===== src/rtl/hilo_div_ctrl_pkg.sv =====
// Shared types and constants for the HI/LO write sequencer and its iterative divider.
package hilo_div_ctrl_pkg;

  localparam int unsigned DIV_DATA_W = 32;
  localparam int unsigned DIV_ITER   = 32;
  localparam logic [31:0] DIV_ZERO_Q = 32'hFFFF_FFFF;

  typedef enum logic [1:0] {
    DIV_IDLE,
    DIV_CALC,
    DIV_DONE
  } div_state_t;

endpackage


===== src/rtl/hilo_div_ctrl_div_step.sv =====
// One radix-2 restoring-division iteration: shift in a dividend bit, trial-subtract the divisor.
module hilo_div_ctrl_div_step #(
  parameter int unsigned DATA_W = 32
) (
  input  logic [DATA_W:0]   rem_i,
  input  logic [DATA_W-1:0] divisor_i,
  input  logic              bit_i,
  output logic [DATA_W:0]   rem_o,
  output logic              q_o
);

  localparam int unsigned EXT_W = DATA_W + 2;

  logic [EXT_W-1:0] shifted;
  logic [EXT_W-1:0] diff;

  // The extra top bit of diff acts as the borrow of the trial subtraction.
  always_comb begin
    shifted = {rem_i, bit_i};
    diff    = shifted - EXT_W'(divisor_i);
    q_o     = ~diff[EXT_W-1];
    rem_o   = q_o ? diff[DATA_W:0] : shifted[DATA_W:0];
  end

endmodule


===== src/rtl/hilo_div_ctrl.sv =====
// EX-stage HI/LO write sequencer: iterative DIV/DIVU with pipeline stall, merged with MTHI/MTLO writes.
module hilo_div_ctrl
  import hilo_div_ctrl_pkg::*;
#(
  parameter int unsigned DATA_W = DIV_DATA_W,
  parameter int unsigned ITER   = DIV_ITER
) (
  input  logic              clk,
  input  logic              rst,
  input  logic              start_i,
  input  logic              signed_i,
  input  logic [DATA_W-1:0] dividend_i,
  input  logic [DATA_W-1:0] divisor_i,
  input  logic              cancel_i,
  input  logic              mthi_i,
  input  logic              mtlo_i,
  input  logic [DATA_W-1:0] mt_data_i,
  input  logic [DATA_W-1:0] hi_cur_i,
  input  logic [DATA_W-1:0] lo_cur_i,
  output logic              stall_o,
  output logic              busy_o,
  output logic              hilo_we_o,
  output logic [DATA_W-1:0] hi_o,
  output logic [DATA_W-1:0] lo_o,
  output logic              div_zero_o
);

  localparam int unsigned CNT_W = (ITER > 1) ? $clog2(ITER) : 1;
  localparam int unsigned REM_W = DATA_W + 1;

  div_state_t        state_q, state_d;
  logic [CNT_W-1:0]  cnt_q, cnt_d;
  logic [REM_W-1:0]  rem_q, rem_d;
  logic [DATA_W-1:0] quo_q, quo_d;
  logic [DATA_W-1:0] dvs_q, dvs_d;
  logic              sgn_q, sgn_d;
  logic              sd_q, sd_d;
  logic              sv_q, sv_d;
  logic              dz_q, dz_d;

  logic [REM_W-1:0]  step_rem;
  logic              step_q;
  logic [DATA_W-1:0] dvd_mag;
  logic [DATA_W-1:0] dvs_mag;
  logic [DATA_W-1:0] q_fix;
  logic [DATA_W-1:0] r_fix;

  // quo_q doubles as the dividend shift register: its MSB feeds each step.
  hilo_div_ctrl_div_step #(.DATA_W(DATA_W)) u_div_step (
    .rem_i     (rem_q),
    .divisor_i (dvs_q),
    .bit_i     (quo_q[DATA_W-1]),
    .rem_o     (step_rem),
    .q_o       (step_q)
  );

  always_ff @(posedge clk or negedge rst) begin
    if (!rst) begin
      state_q <= DIV_IDLE;
      cnt_q   <= '0;
      rem_q   <= '0;
      quo_q   <= '0;
      dvs_q   <= '0;
      sgn_q   <= 1'b0;
      sd_q    <= 1'b0;
      sv_q    <= 1'b0;
      dz_q    <= 1'b0;
    end else begin
      state_q <= state_d;
      cnt_q   <= cnt_d;
      rem_q   <= rem_d;
      quo_q   <= quo_d;
      dvs_q   <= dvs_d;
      sgn_q   <= sgn_d;
      sd_q    <= sd_d;
      sv_q    <= sv_d;
      dz_q    <= dz_d;
    end
  end

  always_comb begin
    state_d    = state_q;
    cnt_d      = cnt_q;
    rem_d      = rem_q;
    quo_d      = quo_q;
    dvs_d      = dvs_q;
    sgn_d      = sgn_q;
    sd_d       = sd_q;
    sv_d       = sv_q;
    dz_d       = dz_q;
    stall_o    = 1'b0;
    busy_o     = 1'b0;
    hilo_we_o  = 1'b0;
    hi_o       = '0;
    lo_o       = '0;
    div_zero_o = 1'b0;

    // 0x80000000 negates to itself, which is its correct unsigned magnitude.
    dvd_mag = (signed_i && dividend_i[DATA_W-1]) ? (~dividend_i + DATA_W'(1)) : dividend_i;
    dvs_mag = (signed_i && divisor_i[DATA_W-1])  ? (~divisor_i + DATA_W'(1))  : divisor_i;

    // Divide-by-zero results are delivered raw, without sign correction.
    q_fix = quo_q;
    r_fix = rem_q[DATA_W-1:0];
    if (!dz_q && sgn_q && (sd_q ^ sv_q)) q_fix = ~quo_q + DATA_W'(1);
    if (!dz_q && sgn_q && sd_q)          r_fix = ~rem_q[DATA_W-1:0] + DATA_W'(1);

    unique case (state_q)
      DIV_IDLE: begin
        if (start_i && !cancel_i) begin
          stall_o = 1'b1;
          sgn_d   = signed_i;
          sd_d    = signed_i & dividend_i[DATA_W-1];
          sv_d    = signed_i & divisor_i[DATA_W-1];
          dvs_d   = dvs_mag;
          cnt_d   = '0;
          if (divisor_i == '0) begin
            state_d = DIV_DONE;
            dz_d    = 1'b1;
            quo_d   = DATA_W'(DIV_ZERO_Q);
            rem_d   = {1'b0, dividend_i};
          end else begin
            state_d = DIV_CALC;
            dz_d    = 1'b0;
            quo_d   = dvd_mag;
            rem_d   = '0;
          end
        end
        if (mthi_i || mtlo_i) begin
          hilo_we_o = 1'b1;
          hi_o      = mthi_i ? mt_data_i : hi_cur_i;
          lo_o      = mtlo_i ? mt_data_i : lo_cur_i;
        end
      end
      DIV_CALC: begin
        stall_o = 1'b1;
        busy_o  = 1'b1;
        rem_d   = step_rem;
        quo_d   = {quo_q[DATA_W-2:0], step_q};
        if (cancel_i) begin
          state_d = DIV_IDLE;
          cnt_d   = '0;
        end else if (cnt_q == CNT_W'(ITER - 1)) begin
          state_d = DIV_DONE;
          cnt_d   = '0;
        end else begin
          cnt_d = cnt_q + CNT_W'(1);
        end
      end
      DIV_DONE: begin
        busy_o  = 1'b1;
        state_d = DIV_IDLE;
        if (!cancel_i) begin
          hilo_we_o  = 1'b1;
          hi_o       = r_fix;
          lo_o       = q_fix;
          div_zero_o = dz_q;
        end
      end
      default: state_d = DIV_IDLE;
    endcase

    // Outputs are combinational, so hold them quiet while reset is asserted.
    if (!rst) begin
      stall_o    = 1'b0;
      busy_o     = 1'b0;
      hilo_we_o  = 1'b0;
      hi_o       = '0;
      lo_o       = '0;
      div_zero_o = 1'b0;
    end
  end

endmodule


===== config.mk =====
export PLATFORM = ihp-sg13g2
export DESIGN_NAME = hilo_div_ctrl
export DESIGN_NICKNAME = d
export VERILOG_FILES = /design/src/rtl/hilo_div_ctrl_pkg.sv /design/src/rtl/hilo_div_ctrl_div_step.sv /design/src/rtl/hilo_div_ctrl.sv
export SDC_FILE = /design/constraint.sdc
export NUM_CORES = 1
export LEC_CHECK = 0
export BUFFER_PORTS_ARGS = -buffer_cell sg13g2_buf_2
export CORE_UTILIZATION = 59
export DETAILED_ROUTE_END_ITERATION = 10
export GPL_ROUTABILITY_DRIVEN = 0
export PLACE_DENSITY = 0.85
export SYNTH_ARGS = -nofsm -noshare
export SYNTH_HDL_FRONTEND = slang
export SYNTH_HIERARCHICAL = 1
export SYNTH_SLANG_ARGS = --single-unit

===== constraint.sdc =====
create_clock -name clk -period 3.3 [get_ports clk]
set_clock_uncertainty 0.05 [all_clocks]
set_input_delay 0.165 -clock clk [delete_from_list [all_inputs] [get_ports clk]]
set_output_delay 0.165 -clock clk [all_outputs]
set_load 0.05 [all_outputs]

* Yosys cells after proc, flatten, opt, wreduce, memory -nomap -nowiden
Cells that the tools add are included.
** Operators by class
- Add/subtract/negate cells :: 6
- Equal/unequal tests :: 5
- Muxes and demuxes :: 43
- Bitwise logic cells :: 8
- Reduce and logical (&&, ||, !) cells :: 16
** Operator list (count)
- two-way mux 32 bit :: 15
- one-hot mux 32 bit (2 select lines) :: 3
- adder 32 x 1 -> 32 bit (second input constant) :: 4
- NOT 32 bit :: 4
- two-way mux 33 bit :: 2
- one-hot mux 33 bit (2 select lines) :: 1
- subtractor 34 x 32 -> 34 bit :: 1
- zero test 32 bit :: 1
- two-way mux 5 bit :: 3
- two-way mux 1 bit :: 11
- one-hot mux 5 bit (2 select lines) :: 1
- two-way mux 2 bit :: 4
- logical AND 1 bit :: 6
- AND reduction 2 bit :: 3
- adder 5 x 1 -> 5 bit (second input constant) :: 1
- == test 5 bit (second input constant) :: 1
- one-hot mux 1 bit (2 select lines) :: 2
- one-hot mux 2 bit (2 select lines) :: 1
- != test 3 bit (second input constant) :: 1
- bitwise AND 1 bit :: 2
- == test 2 x 1 -> 1 bit (second input constant) :: 1
- == test 2 bit (second input constant) :: 1
- zero test 1 bit :: 2
- zero test 2 bit :: 1
- 6 further kinds :: 6
** Word-level totals
- Bits in registers :: 108
- Input bits :: 167
- Logic and storage cells :: 87

* Depth between registers and ports, before layout
Gate-level depths: netlist (run 1).
- Depth in word-level cells :: 7
- Depth in mapped cells :: 17

* Cells and area by module
The synthesis (run 1) kept the hierarchy.
** By module, submodules not included
- hilo_div_ctrl :: times used 1, cells an instance 1157, area an instance 15673.5 um2, sequential area each 5290.8 um2
- hilo_div_ctrl_div_step :: times used 1, cells an instance 362, area an instance 3908.0 um2, sequential area each 0.0 um2

* Worst setup path after synthesis (run 1)
OpenSTA, ideal clock, no wires.
- Path kind :: reg-to-reg
- From :: reg rem_q[22]
- To :: reg rem_q[7]
- Library setup time :: 138 ps
- Arrival time :: 2073 ps
- Data required time :: 3112 ps
- Setup slack :: 1039 ps
- Cell stages (with the launch flop) :: 18
- Path through :: dfrbpq_1 -> buf_4 -> xor2_1 -> nor4_1 -> a221oi_1 -> or3_1 -> and4_1 -> nand3_1 -> a221oi_1 -> o21ai_1 -> and2_2 -> a221oi_1 -> buf_8 -> buf_16 -> nor2_2 -> xor2_1 -> inv_1 -> a221oi_1
** Between the ends
- Longest elaborated chain between the ends :: 3
** Ends and longest elaborated chain
- from (decl) :: RTL line hilo_div_ctrl.sv:33 : logic [REM_W-1:0] rem_q, rem_d;
- from (signal assigned) :: RTL line hilo_div_ctrl.sv:71 : rem_q <= rem_d;
- subtractor 34 x 32 -> 34 bit :: RTL line hilo_div_ctrl_div_step.sv:20 : diff = shifted - EXT_W'(divisor_i);
- two-way mux 33 bit :: RTL line hilo_div_ctrl_div_step.sv:22 : rem_o = q_o ? diff[DATA_W:0] : shifted[DATA_W:0];
- named net step_rem[7] :: RTL line hilo_div_ctrl.sv:41 : logic [REM_W-1:0] step_rem;
- one-hot mux 33 bit (2 select lines) :: RTL line hilo_div_ctrl.sv:108 : unique case (state_q)
The timed path passes the listed nets, and every way through them passes these cells.
A chain may end at the register's enable or synchronous reset.

* Worst setup path in the final report (run 1)
- From :: reg rem_q[13]
- To :: reg rem_q[9]
Same word-level chain as after synthesis.

==> impl_results.md, run 1 <==
- Status: finished with violations
- Failing checks: max-fanout violations
- I/O Buffers: about 230
- First-pass GRT wire length: roughly 74 mm
- Worst Setup End Kind: flop
- Delay-heaviest family, CP: simple AND/OR/NAND/NOR gates
- Fmax: between 300 and 400 MHz
- Worst EP arrival: ~3 ns
- Kind of critical path: flop to flop
- Pwr Density: 304 nW/µm²
- Final Hold Slack: a little under 0.03 ns
- CP max stage delay: between 0.2 and 0.3 ns
- Final setup viols: 0
- Ratio of final minimum period to clock period: 89.1%
- Flop pwr share: between 40% and 50%
- Leak: approximately 760 nW
- CP Cell Sequence: nor2b_2 > a221oi_1 > nand4_1 > a221oi_1 > nand2b_1 > nand3_1 > a221oi_1 > o21ai_1 > and2_2 > a221oi_1 > buf_2 > buf_1 > buf_1 > nor2_2 > xnor2_1 > nor2_1 > nor3_1
- Combinational group share of total power: a little over two fifths
- Initial antenna violation count: 0
- Top layer in use: Metal5
- Max-fanout violation count: 1
- Final cell count without fillers: 1,784
- Drt wl/cell: between 20 and 30 µm
- Syn nets: around 1.7k
- RSZ-0062 raised after global routing: no
- Commonest non-fill, non-tap cells in the layout: buf_2, o21ai_1, nand2_1
- Synth Register Bits: 108
- Min cycle time layout: 2.94 ns
- WP data required: between 3 and 4 ns
- Area after DPL: 21,500 µm²
- Worst Reg-to-Reg Cells: 17
- Mapped Cells: 1,519
- Worst hold path type: input port to flop
- Max-cap check violation count: 0
- CTS sink count: ~110
- Post-layout util: between 60 and 70%
- Longest Clk Path Bufs: 2
- Drt pass-1 iters: 4
- Hold Crit Depth: 3
- N_taps: 0
- Synth-to-Final Area Change: 13.5%
- Max FO, Critical Path: 8
- Hpwl dp: between 30 and 40 mm
- Count of pins over their slew limit: 0
- Commonest non-fill, non-tap cell in the layout: buf_2
- Synth top area cells: dfrbpq_1, xnor2_1, o21ai_1
- DRC Markers: 0
- Warnings from Yosys: 4
- Die footprint: 47,200 µm²
- Gr ovfl total: 0
- # resized after CTS: 0
- Actual slew at the worst max-slew pin: around 0.52 ns
- Final count of hold timing violations: 0
- Vias per cell: roughly 6.5
- Largest net degree at the start of global routing: 17
- Post-Route WL: about 48 mm
- Fill cells: roughly 1.6k
- Routed length on Metal4: approximately 3.2 mm
- Total CTS buffers: 17
- CTS tree: done
- Sw frac: a little over a third
- CP max stage cell: dfrbpq_1
- Seq/Total Area, Yosys: 27.0%
- Nets: 1,949
- CTS clk-pin slew, worst paths: roughly 0.030 ns
- Initial DRC Count: between 800 and 900
- Ant. Diodes: 0
- Stages on worst setup path: 17
- Core Rows: 47
- Vias in the first global route: between 10k and 15k
- Metal2 WL: roughly 23 mm
- Top-level I/O count: roughly 240
- Clock Power Share: between 10% and 20%
- Internal power: 4.32 mW
- Synth area leader: dfrbpq_1
- Post-CTS setup repair buffer count: 0
- Inst Count DP: about 1.8k
- Cts hold-fix bufs: 0
- Fin area: roughly 22,000 µm²
- ANT nets after route: 0
- Relative slew margins: between 70 and 80%
- Vias: approximately 12k
- TNS Setup: 0 ns
- Top cell by count, worst path: a221oi_1
- Worst-skew pair later-pin latency: ~0.3 ns
- Clk root buf: buf_8
- Multi-input gate area: around 13,000 µm²
- Starting Density: 60.6%
- Die X: 217 µm
- All-Layer GR Usage: approximately an eighth
- Max VDD drop: 7460 µV
- Post-Syn Area: about 20,000 µm²
- Synth top area share: between 20% and 30%
- Crit path launch type: flop
- WL Metal3: roughly 21 mm
- Proportion of layout cells with a drive suffix above 1: 16.6%
- Sequential cell area: between 5000 and 6000 µm²
- Psw: 2.44 mW
- Mean area per synthesized cell: ~13 µm²
- Die H: approximately 220 µm
- Buf/Inv on CP: 3
- CTS H-tree depth: 4
- Synth unique cells: 38
- Area of the core: 32,300 µm²
path summary, 6_finish.rpt:
check / startpoint / slack [ns] / end
setup / recovery: rem_q[13] / 0.36 / rem_q[9]
hold / removal: dividend_i[8] / 0.03 / rem_q[8]
setup reg to reg: rem_q[13] / 0.36 / rem_q[9]
hold reg to reg: dvs_q[1] / 0.24 / dvs_q[1]
max in group asynchronous: rst / 2.17 / dvs_q[29]
min in group asynchronous: rst / 0.08 / rem_q[5]
cells by family (layout without fill, tap and decap cells):
group           Yosys count  count (layout)  share of synthesized area (%)
simple gates            596             596                           26.4
compound gates          372             372                           18.6
buf+inv                 190             455                           8.06
xor+xnor                186             186                           13.8
flops                   108             108                           27.0
mux                      67              67                           6.21
cell usage after synthesis:
library cell	n
nor3_1	75
buf_8	8
or3_1	9
nor4_1	21
xor2_1	58
nand3_1	21
nand4_1	10
nor4_2	6
a221oi_1	29
a21oi_1	106
inv_2	2
nor2_1	134
a22oi_1	34
dfrbpq_1	108
buf_2	6
nand2_1	175
or2_1	9
and2_2	1
buf_16	3
or4_1	4
nor2_2	28
o21ai_1	192
and3_1	3
nor3_2	1
nand2b_1	38
nor2b_1	31
or2_2	2
inv_1	71
and4_1	3
a21o_1	9
mux2_1	67
and2_1	15
a21oi_2	2
buf_4	10
xnor2_1	128
nand3b_1	7
buf_1	90
nor2b_2	3
stage by stage:
stage	setup WS [ns]	total power [mW]
after global placement	0.560	5.48
after CTS	0.406	6.72
after detailed placement	0.440	5.59
after global routing	0.0918	7.15
final	0.358	6.75
after floorplan	1.04	5.03
worst register-to-register path: stages (launching register included):
cell and delay, ns:
dfrbpq_1 0.26, nor2b_2 0.15, a221oi_1 0.17, nand4_1 0.20, a221oi_1 0.22, nand2b_1 0.12, nand3_1 0.13, a221oi_1 0.23
o21ai_1 0.13, and2_2 0.12, a221oi_1 0.14, buf_2 0.17, buf_1 0.24, buf_1 0.19, nor2_2 0.06, xnor2_1 0.07
nor2_1 0.05, nor3_1 0.10
area by class of cell:
cell class / instances / area share (%)
clock inverters: 4 / 0.0980
clock buffers: 17 / 3.37
inverters: 73 / 1.80
repair buffers: 361 / 13.7
multi-input cells: 1221 / 57.2
flip-flops and latches: 108 / 23.8
registers in the layout, summed over array words and instances (netlist names), 2 cells and up:
signal and flops:
cnt_q 5, dvs_q 32, quo_q 32, rem_q 33, state_q 2
per-layer routing:
metal | GRT usage (%) | up-vias
Metal5 | 0 | -
Metal4 | 1.02 | 7
Metal3 | 20.7 | 491
Metal2 | 32.2 | 5252
Metal1 | - | 5763
power groups by stage:
| stage | logic [mW] | clock network, mW | registers, mW |
|---|---|---|---|
| detailed placement | 2.84 | 0 | 2.75 |
| global route | 3.19 | 1.16 | 2.80 |
| finish | 2.90 | 1.11 | 2.75 |
| CTS | 2.86 | 1.12 | 2.74 |
| floorplan | 2.44 | 0 | 2.59 |
| global placement | 2.76 | 0 | 2.73 |
Power figures use the tool's default switching activity.
==> run 2, diff against run 1 <==
--- a/config.mk
+++ b/config.mk
@@ -5,7 +5,7 @@
 export SDC_FILE = /design/constraint.sdc
 export NUM_CORES = 1
 export LEC_CHECK = 0
-export BUFFER_PORTS_ARGS = -buffer_cell sg13g2_buf_2
+export BUFFER_PORTS_ARGS = -buffer_cell sg13g2_buf_1
 export CORE_UTILIZATION = 59
 export DETAILED_ROUTE_END_ITERATION = 10
 export GPL_ROUTABILITY_DRIVEN = 0
==> run 2 against run 1 <==
  * The run still ends with max-fanout violations unresolved
  * Utilization down 1.2 points
  * Hold slack better by 0.025 ns
  * Count of clock-buffer cells in the layout unchanged
  * Cell count up 0.11%
  * Routed wire length down 1.2%
  * Global-route usage down 0.27 points
  * Register-to-register slack better by 0.03 ns
  * Sequential power about the same
  * Clock power about the same
  * Sequential share of layout area up 0.44 points
  * Largest cell class unchanged
==> impl_results.md, run 2 (synthesized netlist as in run 1, its figures left out) <==
- Proportion of layout cells with a drive suffix above 1: 3.58%
- Max-fanout violation count: 1
- Flop pwr share: between 40% and 50%
- Min cycle time layout: 2.91 ns
- Leak: 767 nW
- Clk root buf: buf_8
- Max-cap check violation count: 0
- Sw frac: around 36%
- Worst EP arrival: between 3 and 4 ns
- Final count of hold timing violations: 0
- Clock Power Share: between 10% and 20%
- Fill cells: approximately 1.7k
- Largest net degree at the start of global routing: 17
- Ratio of final minimum period to clock period: approximately nine tenths
- CP max stage cell: dfrbpq_1
- Initial DRC Count: 780
- Worst hold path type: input port to flop
- I/O Buffers: ~230
- CTS clk-pin slew, worst paths: ~0.03 ns
- Max reg flops: 33
- Max VDD drop: 7750 µV
- Internal power: approximately 4.3 mW
- Top cell by count, worst path: a221oi_1
- Worst Reg-to-Reg Cells: 17
- Die H: roughly 220 µm
- Actual slew at the worst max-slew pin: between 0.5 and 0.6 ns
- Hold Crit Depth: 3
- Post-CTS setup repair buffer count: 0
- CTS H-tree depth: 4
- Largest regs: rem_q: 33 flops, dvs_q: 32 flops, quo_q: 32 flops
- Core Rows: 47
- CP max stage delay: about 0.26 ns
- Die X: 217 µm
- Vias in the first global route: approximately 11k
- Crit path launch type: flop
- N_taps: 0
- Post-layout util: 67.5%
- Synth-to-Final Area Change: 11.4%
- Nets: about 2.0k
- Inst Count DP: 1,765
- Psw: approximately 2.4 mW
- Status: finished with violations
- Cts hold-fix bufs: 0
- Drt pass-1 iters: 5
- Top-level I/O count: approximately 240
- Fin area: between 20,000 and 25,000 µm²
- Drt wl/cell: about 26 µm
- Multi-input gate area: 12,700 µm²
- CTS sink count: around 110
- Delay-heaviest family, CP: compound AO/OA/AOI/OAI gates
- Vias: roughly 12k
- Gr ovfl total: 0
- Die footprint: about 47,000 µm²
- Pwr Density: around 310 nW/µm²
- Final cell count without fillers: about 1.8k
- CTS tree: done
- Area after DPL: 21,000 µm²
- Area of the core: 32,300 µm²
- DRC Markers: 0
- Fmax: 344 MHz
- Failing checks: max-fanout violations
- Total CTS buffers: 17
- Relative slew margins: between 70 and 80%
- Worst Setup End Kind: flop
- Stages on worst setup path: 17
- Vias per cell: between 6 and 7
- Initial antenna violation count: 0
- Starting Density: ~61%
- TNS Setup: 0 ns
- CP Cell Sequence: nor2b_2 > a221oi_1 > nand4_1 > a221oi_1 > nand2b_1 > nand3_1 > a221oi_1 > o21ai_1 > and2_2 > a221oi_1 > buf_4 > buf_1 > buf_1 > nor2_2 > xnor2_1 > inv_1 > a221oi_1
- RSZ-0062 raised after global routing: no
- Commonest non-fill, non-tap cells in the layout: buf_1, o21ai_1, nand2_1
- Commonest non-fill, non-tap cell in the layout: buf_1
- Total power: approximately 6.7 mW
- Kind of critical path: flop to flop
- ANT nets after route: 0
- Buf/Inv on CP: 4
- WP data required: 3.41 ns
- Worst-skew pair later-pin latency: approximately 0.30 ns
- Ant. Diodes: 0
- Count of pins over their slew limit: 0
- All-Layer GR Usage: ~13%
- Combinational group share of total power: between 40% and 50%
- Post-Route WL: roughly 47 mm
- Sequential cell area: approximately 5300 µm²
- Hpwl dp: between 30 and 40 mm
- Top reg by flops: rem_q
- First-pass GRT wire length: a little over 70 mm
- # resized after CTS: 0
- Max FO, Critical Path: 8
- Longest Clk Path Bufs: 2
- Final setup viols: 0
-- run 2: cell count changes in the layout (fill, tap and decap cells not counted) --
cell,change
buf_2,-234
buf_4,+1
buf_1,+235
-- run 2: area by class of cell --
class                           count  area share (%)
Multi-Input combinational cell   1221            58.3
Sequential cell                   108            24.2
Timing Repair Buffer              363            12.1
Clock buffer                       17            3.43
Inverter                           73            1.84
Clock inverter                      4          0.0998
-- run 2: worst paths after layout --
| check | slack (ns) | to | from |
|---|---|---|---|
| setup reg to reg | 0.39 | rem_q[4] | rem_q[13] |
| hold / removal | 0.05 | rem_q[25] | dividend_i[25] |
| min in group asynchronous | 0.36 | dvs_q[13] | rst |
| hold reg to reg | 0.25 | dvs_q[1] | dvs_q[1] |
| setup / recovery | 0.39 | rem_q[4] | rem_q[13] |
| max in group asynchronous | 2.24 | quo_q[22] | rst |
-- run 2: power by group through the flow --
stage	sequential, mW	clock [mW]	combinational, mW
6_report	2.74	1.11	2.88
5_1_grt	2.80	1.17	3.14
2_1_floorplan	2.59	0	2.44
4_1_cts	2.74	1.12	2.83
3_5_place_dp	2.75	0	2.81
3_3_place_gp	2.72	0	2.73
-- run 2: metrics by stage --
| step | hold slack (ns) | worst slack (ns) |
|---|---|---|
| floorplan | 0.212 | 1.04 |
| global placement | 0.228 | 0.508 |
| detailed placement | 0.237 | 0.461 |
| CTS | 0.0252 | 0.432 |
| global route | 0.0330 | 0.185 |
| finish | 0.0540 | 0.392 |
-- run 2: worst register-to-register path: stages (launching register included) --
cell      delay (ns)
dfrbpq_1        0.26
nor2b_2         0.15
a221oi_1        0.16
nand4_1         0.17
a221oi_1        0.23
nand2b_1        0.13
nand3_1         0.13
a221oi_1        0.22
o21ai_1         0.13
and2_2          0.12
a221oi_1        0.14
buf_4           0.15
buf_1           0.21
buf_1           0.18
nor2_2          0.06
xnor2_1         0.07
inv_1           0.06
a221oi_1        0.14
-- run 2: per-layer routing --
metal	part of all wire (%)	routed length (µm)	GRT usage (%)
Metal2	48	22800	31.7
Metal3	45	21100	20.3
Metal4	6.6	3100	0.865
Metal5	0.057	27	0
==> run 3, diff against run 2 <==
--- a/config.mk
+++ b/config.mk
@@ -5,6 +5,7 @@
 export SDC_FILE = /design/constraint.sdc
 export NUM_CORES = 1
 export LEC_CHECK = 0
+export ABC_AREA = 1
 export BUFFER_PORTS_ARGS = -buffer_cell sg13g2_buf_1
 export CORE_UTILIZATION = 59
 export DETAILED_ROUTE_END_ITERATION = 10
==> run 3 against run 2 <==
  * The run still ends with max-fanout violations unresolved
  * First-iteration DRC count down 0.13%
  * Setup slack worse by 0.33 ns
  * Clock power about the same
  * Fmax down 10%
  * Critical path type unchanged
  * Synthesized area up 0.44%
==> impl_results.md, run 3 <==
- Final count of hold timing violations: 0
- N_taps: 0
- Initial antenna violation count: 0
- Nets: approximately 2.2k
- Worst hold path type: input port to flop
- Max-cap check violation count: 0
- Top-count cell post-synth: nand2_1
- All-Layer GR Usage: between 10% and 20%
- Pwr Density: 322 nW/µm²
- Die X: around 220 µm
- Drt wl/cell: approximately 25 µm
- Min cycle time layout: between 3 and 4 ns
- CP max stage cell: dfrbpq_1
- Syn nets: ~1.9k
- Max FO, Critical Path: 2
- Warnings from Yosys: 4
- Ant. Diodes: 0
- Hpwl dp: just over 40 mm
- Synth cell count leaders: nand2_1, a21oi_1, o21ai_1, inv_1, nor2_1
- Crit path launch type: flop
- Initial DRC Count: roughly 780
- Fmax: 309 MHz
- Worst EP arrival: about 3.4 ns
- Synth-to-Final Area Change: 17.6%
- Core Rows: 47
- Synth area leader: dfrbpq_1
- Setup ws final: around 0.067 ns
- Post-synthesis mux area share: 0%
- Leak: 712 nW
- Seq/Total Area, Yosys: between 20% and 30%
- Count of pins over their slew limit: 0
- Commonest non-fill, non-tap cells in the layout: buf_1, nand2_1, a21oi_1
- Max reg flops: 33
- Synth unique cells: 30
- CP max stage delay: around 0.18 ns
- CTS clk-pin slew, worst paths: roughly 0.030 ns
- Longest Clk Path Bufs: 2
- Commonest non-fill, non-tap cell in the layout: buf_1
- Vias per cell: 6.23
- Vias in the first global route: ~12k
- Area of the core: about 32,000 µm²
- Largest family of logic cells by synthesized area: simple AND/OR/NAND/NOR gates
- Top cell by count, worst path: nand3_1
- CTS sink count: between 100 and 150
- Final setup viols: 0
- Setup WS pre-CTS: ~0.060 ns
- Proportion of layout cells with a drive suffix above 1: roughly an eighth
- CTS tree: done
- Max-fanout violation count: 1
- Vias: between 10k and 15k
- Top reg by flops: rem_q
- Kind of critical path: flop to flop
- Top-level I/O count: 235
- Post-Route WL: 50.6 mm
- Status: finished with violations
- I/O Buffers: between 200 and 250
- Relative slew margins: between 70 and 80%
- Starting Density: between 60% and 70%
- Largest net degree at the start of global routing: 17
- Largest regs: rem_q: 33 flops, dvs_q: 32 flops, quo_q: 32 flops
- Drt pass-1 iters: 5
- Worst-skew pair later-pin latency: about 0.30 ns
- RSZ-0062 raised after global routing: yes
- Total CTS buffers: 17
- Die footprint: around 47,000 µm²
- Mean area per synthesized cell: 11.5 µm²
- WP data required: around 3.4 ns
- Max VDD drop: just over 9000 µV
- Worst Setup End Kind: flop
- Post-Syn Area: 19,700 µm²
- Ratio of final minimum period to clock period: between 90% and 100%
- Failing checks: max-fanout violations
- Synth top area share: approximately 27%
- ANT nets after route: 0
- Synth top area cells: dfrbpq_1, a21oi_1, o21ai_1
- Clk root buf: buf_8
- Mapped Cells: approximately 1.7k
- Die H: about 220 µm
- CTS H-tree depth: 4
- Main synth FF type: dfrbpq_1
- First-pass GRT wire length: around 76 mm
- Synth Register Bits: approximately 110
- Compound-gate portion of the synthesized area: about 22%
- Xor/xnor share of the synthesized area: ~7.5%
- DRC Markers: 0
- Total power: between 7 and 8 mW
- Area fraction in and, or, nand and nor cells after synthesis: about a third
- Gr ovfl total: 0
- Actual slew at the worst max-slew pin: around 0.68 ns
[run 3: cell types whose count changed after synthesis, moves of 45 or more]
cell,before,now
nand3_1,21,112
a21oi_1,106,215
mux2_1,67,0
nor2b_1,31,88
xnor2_1,128,73
nand2_1,175,220
nor3_1,75,14
inv_1,71,155
nand2_2,0,106
[run 3: timing repair]
| item | in CTS | in global routing |
|---|---|---|
| setup endpoints to repair | 0 | 42 |
| gates resized for setup | 0 | 73 |
| hold endpoints to repair | 3 | 0 |
| hold buffers | 3 | 0 |
| setup buffers | 0 | 28 |
[run 3: power breakdown]
part | total, mW | switching (mW) | internal (mW)
Combinational | 3.67 | 2.21 | 1.46
Sequential | 2.65 | 0.314 | 2.33
Clock | 1.12 | 0.391 | 0.730
Total | 7.44 | 2.91 | 4.52
[run 3: area by class of cell]
| type | count | area (µm²) |
|---|---|---|
| Clock inverter | 4 | 21.8 |
| Fill cell | 1610 | 9200 |
| Sequential cell | 108 | 5300 |
| Clock buffer | 17 | 749 |
| Multi-Input combinational cell | 1349 | 12900 |
| Inverter | 159 | 880 |
| Timing Repair Buffer | 422 | 3300 |
[run 3: critical path, delay by kind of cell, from the launching register on]
| family | cells | cell delay, ns |
|---|---|---|
| and+or+nand+nor | 33 | 2.67 |
| DFF | 1 | 0.18 |
| AOI/OAI and AO/OA | 2 | 0.13 |
| buffers and inverters | 2 | 0.12 |
[run 3: path summary, 6_finish.rpt]
check | depth (start not counted) | end | slack (ns) | startpoint
worst min-delay path | 3 | rem_q[15] | 0.03 | dividend_i[15]
worst max-delay path | 37 | rem_q[30] | 0.07 | dvs_q[3]
max in group asynchronous | 5 | dvs_q[7] | 1.97 | rst
worst max register to register | 37 | rem_q[30] | 0.07 | dvs_q[3]
min in group asynchronous | 1 | quo_q[22] | 0.14 | rst
worst min register to register | 2 | dvs_q[31] | 0.25 | dvs_q[31]
[run 3: cells by family after synthesis]
kind of cell	after synthesis
flip-flops	108
XOR/XNOR	101
buffers and inverters	252
AND/OR/NAND/NOR	800
AO/OA/AOI/OAI	448
[run 3: routing by layer]
metal,global-route usage [%],routed length [µm]
Metal2,34.7,26200
Metal3,20.0,20800
Metal4,0.380,3650
Metal5,0,3
[run 3: metrics by stage]
stage	instances	util, %	hold slack (ns)	setup TNS [ns]	cell area [µm²]
after detailed placement	2007	67.2	0.243	0	21700
after floorplan	1709	-	0.212	0	19700
after global placement	2007	67.2	0.238	0	21700
final	2059	71.5	0.0339	0	23100
after global routing	2059	71.5	0.00850	-6.32	23100
after CTS	2031	69.7	0.00215	0	22500
